### config.mk
export PLATFORM = ihp-sg13g2
export DESIGN_NAME = icache_ctrl_flat
export DESIGN_NICKNAME = d
export VERILOG_FILES = /design/src/rtl/icache_ctrl_if.sv /design/src/rtl/icache_ctrl.sv /design/src/flat_wrapper.sv
export SDC_FILE = /design/constraint.sdc
export NUM_CORES = 1
export LEC_CHECK = 0
export BUFFER_PORTS_ARGS = -buffer_cell sg13g2_buf_2
export CAP_MARGIN = 20
export CORE_MARGIN = 20
export CORE_UTILIZATION = 45
export DETAILED_ROUTE_END_ITERATION = 10
export HOLD_SLACK_MARGIN = 0.1
export PLACE_DENSITY = 0.71
export SLEW_MARGIN = 20
export SYNTH_ARGS = -nofsm -noshare
export SYNTH_HDL_FRONTEND = slang
export SYNTH_SLANG_ARGS = --single-unit
export TNS_END_PERCENT = 10
### constraint.sdc
create_clock -name clk -period 3.63 [get_ports clk]
set_input_delay 0.726 -clock clk [delete_from_list [all_inputs] [get_ports clk]]
set_output_delay 0.726 -clock clk [all_outputs]
set_load 0.005 [all_outputs]
### src/rtl/icache_ctrl_if.sv
// Fetch-side and refill-side signals of the instruction cache controller.
// The ICACHE_STATS_EN macro adds the hit_count/miss_count statistics outputs.
interface icache_ctrl_if;
   logic [31:0] pc_in;
   logic        inv;
   logic [31:0] instr;
   logic        valid;
   logic        mem_req;
   logic [31:0] mem_addr;
   logic [31:0] mem_rdata;
   logic        mem_ack;
`ifdef ICACHE_STATS_EN
   logic [31:0] hit_count;
   logic [31:0] miss_count;

   modport slave  (input  pc_in, inv, mem_rdata, mem_ack,
                   output instr, valid, mem_req, mem_addr, hit_count, miss_count);
   modport master (output pc_in, inv, mem_rdata, mem_ack,
                   input  instr, valid, mem_req, mem_addr, hit_count, miss_count);
`else
   modport slave  (input  pc_in, inv, mem_rdata, mem_ack,
                   output instr, valid, mem_req, mem_addr);
   modport master (output pc_in, inv, mem_rdata, mem_ack,
                   input  instr, valid, mem_req, mem_addr);
`endif
endinterface

### src/rtl/icache_ctrl.sv
// Direct-mapped, one-word-per-line instruction cache controller with a single refill port.
// Optional ICACHE_STATS_EN macro enables saturating hit/miss counters.
module icache_ctrl #(
   parameter int unsigned LINES = 16
) (
   input logic          clk,
   input logic          rst,
   icache_ctrl_if.slave bus
);
   localparam int unsigned IDX  = $clog2(LINES);
   localparam int unsigned TAGW = 30 - IDX;
   localparam logic [31:0] NOP  = 32'h0000_0013;

   typedef enum logic {IDLE, REFILL} state_t;

   state_t            state, state_nx;
   logic [LINES-1:0]  line_valid;
   logic [TAGW-1:0]   tag_mem  [LINES];
   logic [31:0]       data_mem [LINES];
   logic [31:2]       miss_pc, miss_pc_nx;

   logic [IDX-1:0]    idx, fill_idx;
   logic [TAGW-1:0]   tag;
   logic              hit;
   logic              valid_nx, req_nx, fill_en, hit_ev, miss_ev;
   logic [31:0]       instr_nx;
   logic              unused_pc_lsb;

   assign idx           = bus.pc_in[IDX+1:2];
   assign tag           = bus.pc_in[31:IDX+2];
   assign fill_idx      = miss_pc[IDX+1:2];
   assign hit           = line_valid[idx] && (tag_mem[idx] == tag);
   assign bus.mem_addr  = {miss_pc, 2'b00};
   assign unused_pc_lsb = ^bus.pc_in[1:0];

   always_ff @(posedge clk or posedge rst) begin
      if (rst) state <= IDLE;
      else     state <= state_nx;
   end

   always_comb begin
      state_nx   = state;
      valid_nx   = 1'b0;
      instr_nx   = bus.instr;
      req_nx     = bus.mem_req;
      miss_pc_nx = miss_pc;
      fill_en    = 1'b0;
      hit_ev     = 1'b0;
      miss_ev    = 1'b0;
      unique case (state)
         IDLE: begin
            if (!bus.inv) begin
               if (hit) begin
                  valid_nx = 1'b1;
                  instr_nx = data_mem[idx];
                  hit_ev   = 1'b1;
               end else begin
                  miss_pc_nx = bus.pc_in[31:2];
                  req_nx     = 1'b1;
                  state_nx   = REFILL;
                  miss_ev    = 1'b1;
               end
            end
         end
         REFILL: begin
            if (bus.mem_ack) begin
               state_nx = IDLE;
               req_nx   = 1'b0;
               // A concurrent invalidate discards the refill; a moved pc still fills the line.
               if (!bus.inv) begin
                  fill_en = 1'b1;
                  if (bus.pc_in[31:2] == miss_pc) begin
                     valid_nx = 1'b1;
                     instr_nx = bus.mem_rdata;
                  end
               end
            end
         end
         default: state_nx = IDLE;
      endcase
   end

   always_ff @(posedge clk or posedge rst) begin
      if (rst) begin
         bus.valid   <= 1'b0;
         bus.instr   <= NOP;
         bus.mem_req <= 1'b0;
         miss_pc     <= '0;
      end else begin
         bus.valid   <= valid_nx;
         bus.instr   <= instr_nx;
         bus.mem_req <= req_nx;
         miss_pc     <= miss_pc_nx;
      end
   end

   always_ff @(posedge clk or posedge rst) begin
      if (rst)          line_valid <= '0;
      else if (bus.inv) line_valid <= '0;
      else if (fill_en) line_valid[fill_idx] <= 1'b1;
   end

   always_ff @(posedge clk) begin
      if (fill_en) begin
         tag_mem[fill_idx]  <= miss_pc[31:IDX+2];
         data_mem[fill_idx] <= bus.mem_rdata;
      end
   end

`ifdef ICACHE_STATS_EN
   always_ff @(posedge clk or posedge rst) begin
      if (rst) begin
         bus.hit_count  <= '0;
         bus.miss_count <= '0;
      end else begin
         if (hit_ev && bus.hit_count != '1)   bus.hit_count  <= bus.hit_count + 32'd1;
         if (miss_ev && bus.miss_count != '1) bus.miss_count <= bus.miss_count + 32'd1;
      end
   end
`else
   logic unused_ev;
   assign unused_ev = hit_ev ^ miss_ev;
`endif

endmodule
### src/flat_wrapper.sv
// flat-port wrapper written by rule: the top's interface ports become plain ports
module icache_ctrl_flat 
#(
   parameter int unsigned LINES = 16
)
  (clk, rst, bus_pc_in, bus_inv, bus_mem_rdata, bus_mem_ack, bus_instr, bus_valid, bus_mem_req, bus_mem_addr);
  icache_ctrl_if bus_i ();
  input logic clk;
  input logic rst;
  input wire logic [$bits(bus_i.pc_in)-1:0] bus_pc_in;
  input wire logic [$bits(bus_i.inv)-1:0] bus_inv;
  input wire logic [$bits(bus_i.mem_rdata)-1:0] bus_mem_rdata;
  input wire logic [$bits(bus_i.mem_ack)-1:0] bus_mem_ack;
  output wire logic [$bits(bus_i.instr)-1:0] bus_instr;
  output wire logic [$bits(bus_i.valid)-1:0] bus_valid;
  output wire logic [$bits(bus_i.mem_req)-1:0] bus_mem_req;
  output wire logic [$bits(bus_i.mem_addr)-1:0] bus_mem_addr;
  assign bus_i.pc_in = bus_pc_in;
  assign bus_i.inv = bus_inv;
  assign bus_i.mem_rdata = bus_mem_rdata;
  assign bus_i.mem_ack = bus_mem_ack;
  assign bus_instr = bus_i.instr;
  assign bus_valid = bus_i.valid;
  assign bus_mem_req = bus_i.mem_req;
  assign bus_mem_addr = bus_i.mem_addr;
  icache_ctrl #(.LINES(LINES)) u_core (.clk(clk), .rst(rst), .bus(bus_i));
endmodule
; ---- After elaboration in Yosys (flattened, before gate mapping)
; Memory sizes are Yosys's and may differ from the RTL's.
; Index checks and enable logic that the tools add are counted.
[op_classes]
n_reduce_logical = 6
n_lt_le_gt_ge = 3
add_sub_neg = 0
mux = 31
n_shift = 0
n_eq_ne = 8
mul = 0
n_bitwise = 4
div = 0
[op_table]
columns = cell, n
row1 = $mux 32, 5
row2 = $pmux 32 s2, 1
row3 = $mux 16, 2
row4 = $eq 30x30->1, 1
row5 = $eq 26x26->1, 1
row6 = $mux 1, 18
row7 = $or 16x16->16, 1
row8 = $lt 4x5->1 const B, 2
row9 = $ne 2x2->1 const B, 5
row10 = $pmux 1 s2, 3
row11 = $reduce_and 3->1, 2
row12 = $reduce_and 5->1, 1
row13 = $bmux 1 s4, 1
row14 = $demux 1 s4, 1
row15 = $ge 4x1->1 const B, 1
row16 = $not 1->1, 3
row17 = $logic_and 1x1->1, 2
row18 = $ne 2x1->1 const B, 1
row19 = $reduce_bool 2->1, 1
[word_totals]
out_inout_bits = 66
latchBits = 0
ff_bits = 81
memories = 2
input_bits = 68
elab_cells = 60
romBits = 0
ram_bits = 928
[mem_list]
columns = name, depth, word_bits, read_ports, rd_clocked_by_memory_dff, write_ports, line_no
row1 = u_core.data_mem, 16, 32, 1, 0, 1, icache_ctrl.sv:19  ; logic [31:0] data_mem [LINES];
row2 = u_core.tag_mem, 16, 26, 1, 0, 1, icache_ctrl.sv:18  ; logic [TAGW-1:0] tag_mem [LINES];

; ---- Longest topological paths before layout
; Gate-level depths: netlist (run 1).
[depth]
word_depth = 7
ltp_mapped = 15
mapped_depth_nobuf = 9

; ---- Least setup slack after synthesis (run 1)
; No wires, ideal clock.
[synth_path]
path_type = in2reg
start = input port bus_pc_in[4]
end = register, netlist name u_core.bus.instr[10]
setup_time_ps = 118
arrival_ps = 2380
cell_stages = 13
t_required_ps = 3512
path_buffers = 4
setup_slack_ps = 1132
path_cell_list = buf_16 buf_16 mux4_1 mux2_1 xor2_1 a221oi_1 and4_1 nand4_1 nor4_2 a22oi_1 buf_8 buf_16 mux2_1
[synth_via]
elab_chain_len = 5
word_cells_on_any_way = 13
cone_classes = 4 x eq/ne / 5 x mux / 2 x reduce/logical / 2 x memory
[synth_rtl]
columns = element, line_no
row1 = start: declaration, flat_wrapper.sv:10  ; input wire logic [$bits(bus_i.pc_in)-1:0] bus_pc_in;
row2 = $mem_v2 16x26 or $bmux 1 s4 (tied branches), -
row3 = $eq 26x26->1 or $mux 1 (tied branches), icache_ctrl.sv:32  ; assign hit = line_valid[idx] && (tag_mem[idx] == tag);
row4 = $logic_and 1x1->1, icache_ctrl.sv:32
row5 = $ne 2x1->1 (no source line), -
row6 = $reduce_and 5->1 (no source line), -
; Parallel ways exist; a longest one is shown, timed or not. The select of a mux whose other input is x is not followed.
; A chain may end at the register's enable or synchronous reset.

; ---- Worst setup path in the final report (run 1)
[layout_path]
start = input port bus_pc_in[3]
end = register u_core.miss_pc[12] (netlist name)
[layout_via]
elab_chain_len = 5
word_cells_on_any_way = 7
cone_classes = 1 x eq/ne / 2 x mux / 1 x bitwise / 2 x reduce/logical / 1 x memory
[layout_rtl]
columns = element, line_no
row1 = $mem_v2 16x26 or $bmux 1 s4 (tied branches), -
row2 = $eq 26x26->1 or $mux 1 (tied branches), icache_ctrl.sv:32
row3 = $logic_and 1x1->1 *, icache_ctrl.sv:32
row4 = $not 1->1 (no source line) *, -
row5 = $reduce_and 3->1 (no source line) *, -
row6 = end signal: assignment, icache_ctrl.sv:93  ; miss_pc <= miss_pc_nx;
row7 = end: declaration, icache_ctrl.sv:20  ; logic [31:2] miss_pc, miss_pc_nx;
; Every way passes the cells marked *; elsewhere a longest branch is shown, timed or not. The select of a mux whose other input is x is not followed.

==> results.json, run 1 <==
{
  "worstMarginPinSlew_ps": 709.5,
  "postLayoutCoreUtil": 0.5416,
  "p_leak_nw": 6140,
  "slew_headroom": 0.7170,
  "std_cell_rows": 114,
  "routed_via_density": 6.052,
  "cts_resized": 0,
  "power.total_mw": 36.75,
  "synth_xor_area_frac": 0.01359,
  "htreeDepth": 5,
  "metal4_length_mm": 1.715,
  "path_class": "primary input to flip-flop",
  "nFillCells": 9200,
  "area_growth_syn_to_layout_pct": 18.96,
  "crit_path_end_kind": "flip-flop",
  "final_antenna_net_count": 0,
  "drt-total-wl_mm": 161.1,
  "start_util": 0.4553,
  "synth_comb_area_leader": "multiplexers",
  "final_common_cell": "mux2_1",
  "seq_power_share": 0.584,
  "grt_overflow_total": 0,
  "fp.coreArea_um2": 187600,
  "maxSlewViolCount": 0,
  "drive_gt1_frac": 0.09306,
  "clk_latency_ps": 410,
  "ir_drop_v": 0.004693,
  "cts_tree": "built",
  "insertedDiodeCount": 0,
  "cts-buffers-inserted": 176,
  "io_buffers": 129,
  "ys_ff_latch": 1009,
  "die_x_um": 475.7,
  "clockBufferDepth": 4,
  "cap_violations": 0,
  "crit_chain": "buf_2, buf_2, buf_1, buf_1, mux4_1, mux4_1, nand4_1, nor4_2, nor2_1, buf_2, mux2_1",
  "combinationalPowerShare": 0.127,
  "clock.fmax_ghz": 0.3296,
  "synthMuxAreaShare": 0.3457,
  "fin_skew_ps": 12.43,
  "cp.required_ps": 3920,
  "gp_congestion": 0.4957,
  "numClockSinks": 1009,
  "min_period_over_period": 0.8359,
  "p_switching_mw": 6.381,
  "p_clk_frac": 0.289,
  "num_vias": 26145,
  "yosysUniqueCellTypes": 33,
  "powerDensity_nw_per_um2": 361.7,
  "ys.flop_type": "dfrbpq_1",
  "p_sw_frac": 0.1736,
  "antenna_found_initial": 0,
  "num_tap_cells": 0,
  "violations": "max-fanout violations",
  "seq_area_frac_synth": 0.5787,
  "routed-wl-metal3_mm": 74.98,
  "rsz0062_at_grt": "false",
  "outcome": "finished, violations left",
  "drc_errors": 0,
  "synth_compound_area_frac": 0.004883,
  "final_cell_area_um2": 101600,
  "grt_pass1_wl_mm": 237.7,
  "period_needed_ps": 3034,
  "nets": 4387,
  "drt-metal2-wl_mm": 84.44,
  "hp-class": "flip-flop to flip-flop",
  "fin_setup_tns_ps": 0,
  "clk_pin_slew_ps": 20,
  "drv_fanout": 1,
  "synth_simple_gate_area_frac": 0.01538,
  "setup_viol": 0,
  "synth_cells": 2978,
  "synth_warnings": 1,
  "path_max_fanout": 8,
  "firstDrtPassIters": 4,
  "cts_hold_buf": 0,
  "max_stage_delay_ps": 510,
  "postSynthAreaPerCell_um2": 28.68,
  "cts-root-buf": "buf_16",
  "grt_max_degree": 17,
  "layout_common_cells": "1092 x mux2_1, 1009 x dfrbpq_1, 928 x tiehi, 359 x buf_1, 255 x mux4_1",
  "p_int_mw": 30.36,
  "postCtsSetupBuffers": 0,
  "placedInstanceArea_um2": 93530,
  "crit_slowest_cell": "nor2_1",
  "die-area_um2": 226300,
  "dp_hpwl_mm": 118.8,
  "grt_pass1_vias": 29258,
  "die_h_um": 475.7,
  "worstSetupStartpointType": "primary input",
  "wl_per_cell_um": 37.30,
  "crit_arrival_ps": 3320,
  "synth.cell_area_um2": 85420,
  "drt-initial-drc-count": 1036,
  "crit_top_cell": "buf_2",
  "io-pin-count": 134,
  "track_usage": 0.09096,
  "final-hold-violation-count": 0
}
-- flip-flops by register name, indices dropped and copies added (netlist names) --
register,count
u_core.state,1
u_core.tag_mem,416
u_core.line_valid,16
u_core.bus.valid,1
u_core.bus.mem_req,1
u_core.bus.instr,32
u_core.data_mem,512
u_core.miss_pc,30
-- per-layer routing --
| metal | up-vias | share of wire | GRT usage |
|---|---|---|---|
| Metal4 | 2 | 0.011 | 0.0003834 |
| Metal2 | 12136 | 0.52 | 0.2140 |
| Metal1 | 13754 | - | - |
| Metal5 | - | 0.000025 | 0 |
| Metal3 | 253 | 0.47 | 0.1547 |
-- cell usage after synthesis, types with 3 or more instances --
library cell	number	area share
and2_1	4	0.00042
buf_2	56	0.0059
buf_8	22	0.0061
o21ai_1	21	0.0022
buf_16	12	0.0064
buf_1	244	0.021
nand2_1	7	0.00059
nor2_1	29	0.0025
inv_1	10	0.00064
nand4_1	11	0.0014
a22oi_1	6	0.00076
a21oi_1	10	0.0011
dfrbpq_1	1009	0.58
a221oi_1	4	0.00068
nor3_1	21	0.0022
xnor2_1	53	0.0090
nor4_1	5	0.00064
mux4_1	255	0.11
mux2_1	1092	0.23
nand3_1	9	0.00096
nand2b_1	34	0.0036
xor2_1	27	0.0046
buf_4	11	0.0019
or2_1	3	0.00032
nor2b_1	12	0.0013
-- power by group through the flow --
stage	clock, mW	sequential, mW	combinational (mW)
3_5_place_dp	0	21.6	4.64
5_1_grt	11.1	21.7	5.07
4_1_cts	10.7	21.5	4.70
3_3_place_gp	0	21.5	4.56
2_1_floorplan	0	21.0	3.91
6_report	10.6	21.5	4.69
-- path summary, 6_finish.rpt --
check | cells after the start | slack [ps] | end | start
setup / recovery | 11 | 600 | u_core.miss_pc[12]$_DFFE_PP0P_ | bus_pc_in[3]
hold / removal | 2 | 300 | u_core.line_valid[14]$_DFFE_PP0P_ | u_core.line_valid[14]$_DFFE_PP0P_
setup reg to reg | 7 | 910 | u_core.data_mem[6][23]$_DFFE_PP_ | u_core.state$_DFF_PP0_
hold reg to reg | 2 | 300 | u_core.line_valid[14]$_DFFE_PP0P_ | u_core.line_valid[14]$_DFFE_PP0P_
max in group asynchronous | 4 | 2140 | u_core.miss_pc[17]$_DFFE_PP0P_ | rst
min in group asynchronous | 2 | 820 | u_core.bus.instr[18]$_DFFE_PP0P_ | rst
-- critical path, delay by kind of cell --
family	cells	cell delay, ps
muxes	3	760
and+or+nand+nor	3	690
buffers and inverters	5	1120
-- through the flow --
stage	hold slack (ps)	cells	worst slack, ps
2_1_floorplan	267.6	3906	1132
3_5_place_dp	284.3	4141	190.4
6_report	295.1	4320	595.9
3_3_place_gp	279.3	4141	180.4
4_1_cts	292.1	4320	681.5
5_1_grt	315.6	4320	498.2
-- final cells by class --
type,instances,area (µm²),share of cell area
multi-input combinational,1612,32420,0.3191
tie,930,6750,0.06642
clock inverter,1,5.443,0.00005357
clock buffer,178,8074,0.07946
sequential,1009,49430,0.4864
timing repair buffer,580,4879,0.04801
inverter,10,54.43,0.0005357
-- kinds of logic (layout without fill, tap and decap cells) --
kind of cell           count (synthesis)  count (layout)
AND/OR/NAND/NOR                      143             143
XOR/XNOR                              80              80
multiplexers                        1347            1347
other                                  2             930
buffers and inverters                355             769
flip-flops                          1009            1009
AO/OA/AOI/OAI                         42              42
(Power assumes the default switching activity.)
==> run 2: changes to the inputs <==
- clock period: 3.63 -> 2.8 ns (I/O delays scaled with it)
==> run 2 against run 1 <==
Net effect: the flow still finishes with violations (max-fanout violations); final cell count is 1.1% higher; flip-flop and latch count did not move; hold slack lost 3.9 ps; routed wire length grew 0.38%; clock skew about the same.
==> results.json, run 2 (synthesis gave the netlist of run 1 again) <==
{
  "endpoint": "u_core.bus.instr[30]$_DFFE_PP0P_",
  "largest_reg_flops": 512,
  "slew_headroom": 0.7844,
  "cts_tree": "built",
  "fin_cells": 4367,
  "insertedDiodeCount": 0,
  "path_depth": 15,
  "rsz0062_at_grt": "false",
  "reg.largest.list": "u_core.data_mem (512), u_core.tag_mem (416), u_core.bus.instr (32)",
  "die_x_um": 475.7,
  "violations": "max-fanout violations",
  "max_stage_delay_ps": 220,
  "clockBufferDepth": 4,
  "crit_chain": "buf_2, buf_8, buf_1, mux2_1, mux4_1, xnor2_1, nand4_1, o21ai_1, nand4_1, buf_4, nor4_2, a22oi_1, buf_8, buf_8, mux2_1",
  "die_h_um": 475.7,
  "antenna_found_initial": 0,
  "num_vias": 26342,
  "path_class": "primary input to flip-flop",
  "powerDensity_nw_per_um2": 465.3,
  "firstDrtPassIters": 4,
  "htreeDepth": 5,
  "final_cell_area_um2": 102600,
  "postLayoutCoreUtil": 0.5471,
  "drive_gt1_frac": 0.1053,
  "cap_violations": 0,
  "io-pin-count": 134,
  "crit_family": "buffers and inverters",
  "placed_cells": 4188,
  "worstMarginPinSlew_ps": 540.7,
  "cts-buffers-inserted": 176,
  "worstSetupStartpointType": "primary input",
  "place_ws_ps": -289.4,
  "nets": 4434,
  "critPathLaunch": "bus_pc_in[4]",
  "p_sw_frac": 0.1745,
  "die-area_um2": 226300,
  "clk_latency_ps": 410,
  "crit_top_cell": "buf_8",
  "drc_errors": 0,
  "combinationalPowerShare": 0.129,
  "crit_slowest_cell": "mux2_1",
  "numClockSinks": 1009,
  "cts_resized": 0,
  "drv_fanout": 1,
  "p_switching_mw": 8.336,
  "dp_hpwl_mm": 120.1,
  "cp.required_ps": 3090,
  "gp_congestion": 0.4984,
  "final_common_cell": "mux2_1",
  "maxSlewViolCount": 0,
  "drt-initial-drc-count": 1099,
  "cp_num_buf_inv": 6,
  "min_path_cells": 2,
  "outcome": "finished, violations left",
  "std_cell_rows": 114,
  "placedInstanceArea_um2": 94560,
  "seq_power_share": 0.583,
  "postCtsSetupBuffers": 0,
  "grt_pass1_vias": 29534,
  "hp-class": "flip-flop to flip-flop",
  "nFillCells": 9175,
  "p_leak_nw": 6093,
  "top_register": "u_core.data_mem",
  "period_needed_ps": 2603,
  "r2r_end": "u_core.bus.instr[30]$_DFFE_PP0P_",
  "fin_skew_ps": 12.71,
  "crit_arrival_ps": 2890,
  "min_period_over_period": 0.9296,
  "clock.fmax_ghz": 0.3842,
  "cts-root-buf": "buf_16",
  "final_antenna_net_count": 0,
  "reg2reg_slack_ps": 560,
  "num_tap_cells": 0,
  "drt-total-wl_mm": 161.8,
  "area_growth_syn_to_layout_pct": 20.16,
  "grt_pass1_wl_mm": 239.0,
  "path_max_fanout": 8,
  "ir_drop_v": 0.009147,
  "routed_via_density": 6.032,
  "clk_pin_slew_ps": 20,
  "p_clk_frac": 0.289,
  "final-hold-violation-count": 0,
  "cts_hold_buf": 0,
  "rr_startpoint": "u_core.tag_mem[10][5]$_DFFE_PP_",
  "crit_path_end_kind": "flip-flop",
  "worst_r2r_path_depth": 12,
  "p_int_mw": 39.42,
  "grt_max_degree": 17,
  "setup_viol": 0,
  "timing.final.ws_setup_ps": 197.1,
  "wl_per_cell_um": 37.04,
  "track_usage": 0.09127,
  "grt_overflow_total": 0,
  "fp.coreArea_um2": 187600,
  "io_buffers": 129,
  "layout_common_cells": "1092 x mux2_1, 1009 x dfrbpq_1, 928 x tiehi, 348 x buf_1, 255 x mux4_1",
  "start_util": 0.4553
}
[run 2: cell count changes in the layout (fill, tap and decap cells not counted), sizes merged]
cell and change:
buf +47
[run 2: per-layer routing]
layer,global-route usage,vias to the layer above,routed length (µm)
Metal1,-,13828,-
Metal5,0,-,8
Metal3,0.1580,188,76210
Metal2,0.2117,12324,84200
Metal4,0,2,1331
[run 2: cell type report]
class | count | area (µm²) | share of cell area
Clock buffer | 178 | 8074 | 0.07866
Multi-Input combinational cell | 1612 | 32420 | 0.3159
Inverter | 10 | 54.43 | 0.0005303
Sequential cell | 1009 | 49430 | 0.4816
Timing Repair Buffer | 627 | 5908 | 0.05756
Tie cell | 930 | 6750 | 0.06576
Clock inverter | 1 | 5.443 | 0.00005303
[run 2: worst min path at each step]
stage                     slack [ps]                         startpoint                                end
after global placement           280   u_core.line_valid[9]$_DFFE_PP0P_   u_core.line_valid[9]$_DFFE_PP0P_
after global routing             270                  bus_mem_rdata[14]   u_core.data_mem[2][14]$_DFFE_PP_
after floorplan                  270  u_core.line_valid[10]$_DFFE_PP0P_  u_core.line_valid[10]$_DFFE_PP0P_
final                            290  u_core.line_valid[15]$_DFFE_PP0P_  u_core.line_valid[15]$_DFFE_PP0P_
after detailed placement         280  u_core.line_valid[14]$_DFFE_PP0P_  u_core.line_valid[14]$_DFFE_PP0P_
after CTS                        260                      bus_pc_in[15]     u_core.miss_pc[15]$_DFFE_PP0P_
[run 2: tightest hold or removal path: stages (launching register included)]
cell,delay (ps)
dfrbpq_1,170
nand2b_1,50
o21ai_1,40
[run 2: power groups by stage]
stage,Combinational [mW],Clock (mW),Sequential [mW]
6_report,6.16,13.8,27.8
5_1_grt,6.67,14.3,28.2
4_1_cts,6.17,13.8,27.8
3_5_place_dp,6.09,0,28.0
3_3_place_gp,5.99,0,27.9
2_1_floorplan,5.06,0,27.2
[run 2: through the flow]
stage / TNS [ps] / hold WS, ps / power [mW]
final: 0 / 291.2 / 47.76
after global routing: 0 / 266.6 / 49.18
after CTS: 0 / 258.7 / 47.82
after detailed placement: -11820 / 282.2 / 34.08
after global placement: -12560 / 280.5 / 33.85
after floorplan: 0 / 267.6 / 32.27
==> run 3: changes to the inputs <==
- CTS_CLUSTER_DIAMETER: unset -> 30
- PLACE_DENSITY: 0.71 -> 0.74
- clock period: 2.8 -> 2.1 ns (I/O delays scaled with it)
==> run 3 against run 2 <==
Net effect: the flow finishes with violations (max-fanout violations, negative setup slack); routed wire length up 10%; hold slack got worse by 82 ps; first-iteration DRC count is 9.5% higher; flip-flop and latch count unchanged; clock power grew to 2.8 times the previous value; setup slack lost 450 ps; count of clock-buffer cells in the layout up 264; largest cell class unchanged.
==> results.json, run 3 (synthesis gave the netlist of run 1 again) <==
{
  "clk_latency_ps": 420,
  "ir_drop_v": 0.01568,
  "maxSlewViolCount": 0,
  "path_max_fanout": 8,
  "setup_viol": 64,
  "period_needed_ps": 2358,
  "start_util": 0.4553,
  "timing.final.ws_setup_ps": -257.6,
  "reg.largest.list": "u_core.data_mem (512), u_core.tag_mem (416), u_core.bus.instr (32)",
  "powerDensity_nw_per_um2": 733.1,
  "nets": 4684,
  "grt_overflow_total": 0,
  "final-hold-violation-count": 0,
  "htreeDepth": 6,
  "rsz0062_at_grt": "true",
  "area_growth_syn_to_layout_pct": 35.89,
  "nFillCells": 7976,
  "antenna_found_initial": 0,
  "drv_fanout": 1,
  "clockBufferDepth": 4,
  "cp.required_ps": 2400,
  "min_period_over_period": 1.123,
  "std_cell_rows": 114,
  "violations": "max-fanout violations, negative setup slack",
  "cap_violations": 0,
  "postLayoutCoreUtil": 0.6187,
  "cts_hold_buf": 0,
  "insertedDiodeCount": 0,
  "worstSetupStartpointType": "primary input",
  "track_usage": 0.09997,
  "fp.coreArea_um2": 187600,
  "grt_pass1_wl_mm": 262.0,
  "final_antenna_net_count": 0,
  "clock.fmax_ghz": 0.4242,
  "drt-total-wl_mm": 178.0,
  "routed_via_density": 5.924,
  "firstDrtPassIters": 5,
  "clk_pin_slew_ps": 20,
  "multi_input_area_um2": 32450,
  "crit_path_end_kind": "flip-flop",
  "fin_skew_ps": 10.68,
  "die_h_um": 475.7,
  "cts-buffers-inserted": 358,
  "worstMarginPinSlew_ps": 538.5,
  "crit_top_cell": "buf_16",
  "grt_pass1_vias": 31685,
  "grt_max_degree": 17,
  "fin_setup_tns_ps": -13690,
  "cts-root-buf": "buf_16",
  "crit_arrival_ps": 2650,
  "die_x_um": 475.7,
  "die-area_um2": 226300,
  "hp-class": "primary input to flip-flop",
  "drive_gt1_frac": 0.1848,
  "cts_tree": "built",
  "crit_slowest_cell": "o21ai_1",
  "io-pin-count": 134,
  "dp_hpwl_mm": 123.2,
  "wl_per_cell_um": 36.72,
  "path_class": "primary input to flip-flop",
  "crit_chain": "buf_16, buf_16, buf_16, buf_16, mux2_1, mux4_1, xnor2_1, nand4_1, o21ai_1, nand4_1, buf_2, nor4_2, a22oi_1, buf_8, buf_8, mux2_1",
  "top_register": "u_core.data_mem",
  "num_tap_cells": 0,
  "slew_headroom": 0.7852,
  "numClockSinks": 1009,
  "p_leak_nw": 5672,
  "largest_reg_flops": 512,
  "final_common_cell": "mux2_1",
  "max_stage_delay_ps": 240,
  "layout.area.seq_um2": 49430,
  "gp_congestion": 0.4986,
  "drt-initial-drc-count": 1203,
  "drc_errors": 0,
  "outcome": "finished, violations left",
  "placed_cells": 4237,
  "io_buffers": 129,
  "layout_common_cells": "1092 x mux2_1, 1009 x dfrbpq_1, 928 x tiehi, 415 x buf_16, 326 x buf_1",
  "fin_cells": 4848,
  "num_vias": 28719
}
==> run 3: cell count changes in the layout (fill, tap and decap cells not counted), moves of 3 or more <==
cell,before,now
inv_1,11,84
buf_2,207,258
buf_16,182,415
buf_1,348,326
inv_2,0,56
nor2_1,29,26
buf_4,31,46
inv_4,0,20
nor2_2,0,3
buf_8,37,92
==> run 3: power breakdown <==
group | internal, mW | switching [mW]
Combinational | 5.52 | 3.04
Sequential | 34.8 | 2.41
Clock | 29.5 | 9.83
==> run 3: repair_timing <==
item / 4_1_cts / 5_1_grt
endpoints found under the setup margin: 65 / 96
pin swaps: 9 / 3
resized for setup: 35 / 5
setup buffers: 15 / 5
==> run 3: critical path: cells and delay by family <==
kind | cells | cell delay, ps
compound gates | 2 | 390
xor+xnor | 1 | 150
buf+inv | 7 | 670
mux | 3 | 540
simple gates | 3 | 480
==> run 3: layout make-up <==
cell class,instances,share of cell area
Clock buffer,442,0.1654
Clock inverter,150,0.008847
Inverter,10,0.0004689
Multi-Input combinational cell,1612,0.2796
Sequential cell,1009,0.4258
Tie cell,930,0.05815
Timing Repair Buffer,695,0.06176
==> run 3: final timing paths <==
check	from	endpoint	slack, ps	cells past startpoint
max	bus_pc_in[4]	u_core.bus.instr[10]$_DFFE_PP0P_	-260	16
min	bus_mem_rdata[18]	u_core.data_mem[12][18]$_DFFE_PP_	210	2
max reg2reg	u_core.tag_mem[14][21]$_DFFE_PP_	u_core.bus.instr[10]$_DFFE_PP0P_	-140	12
min reg2reg	u_core.line_valid[5]$_DFFE_PP0P_	u_core.line_valid[5]$_DFFE_PP0P_	290	2
max in group asynchronous	rst	u_core.line_valid[0]$_DFFE_PP0P_	1110	4
min in group asynchronous	rst	u_core.miss_pc[2]$_DFFE_PP0P_	450	2
==> run 3: routing by layer <==
metal   vias up  global-route usage  wire length, µm
Metal2    13706              0.2401            94410
Metal4        4           0.0004930             2619
Metal1    14638                   -                -
Metal5        -                   0               25
Metal3      371              0.1660            80940
==> run 3: through the flow <==
| stage | instance area [µm²] | hold WS [ps] | setup WS [ps] | power (mW) |
|---|---|---|---|---|
| 4_1_cts | 116000 | 117.2 | -162.2 | 85.06 |
| 3_3_place_gp | 95390 | 280.4 | -832.8 | 45.26 |
| 6_report | 116100 | 209.2 | -257.6 | 85.10 |
| 5_1_grt | 116100 | 120.3 | -253.1 | 87.22 |
| 2_1_floorplan | 92210 | 267.6 | -64.71 | 43.03 |
| 3_5_place_dp | 95410 | 283.7 | -1294 | 45.57 |
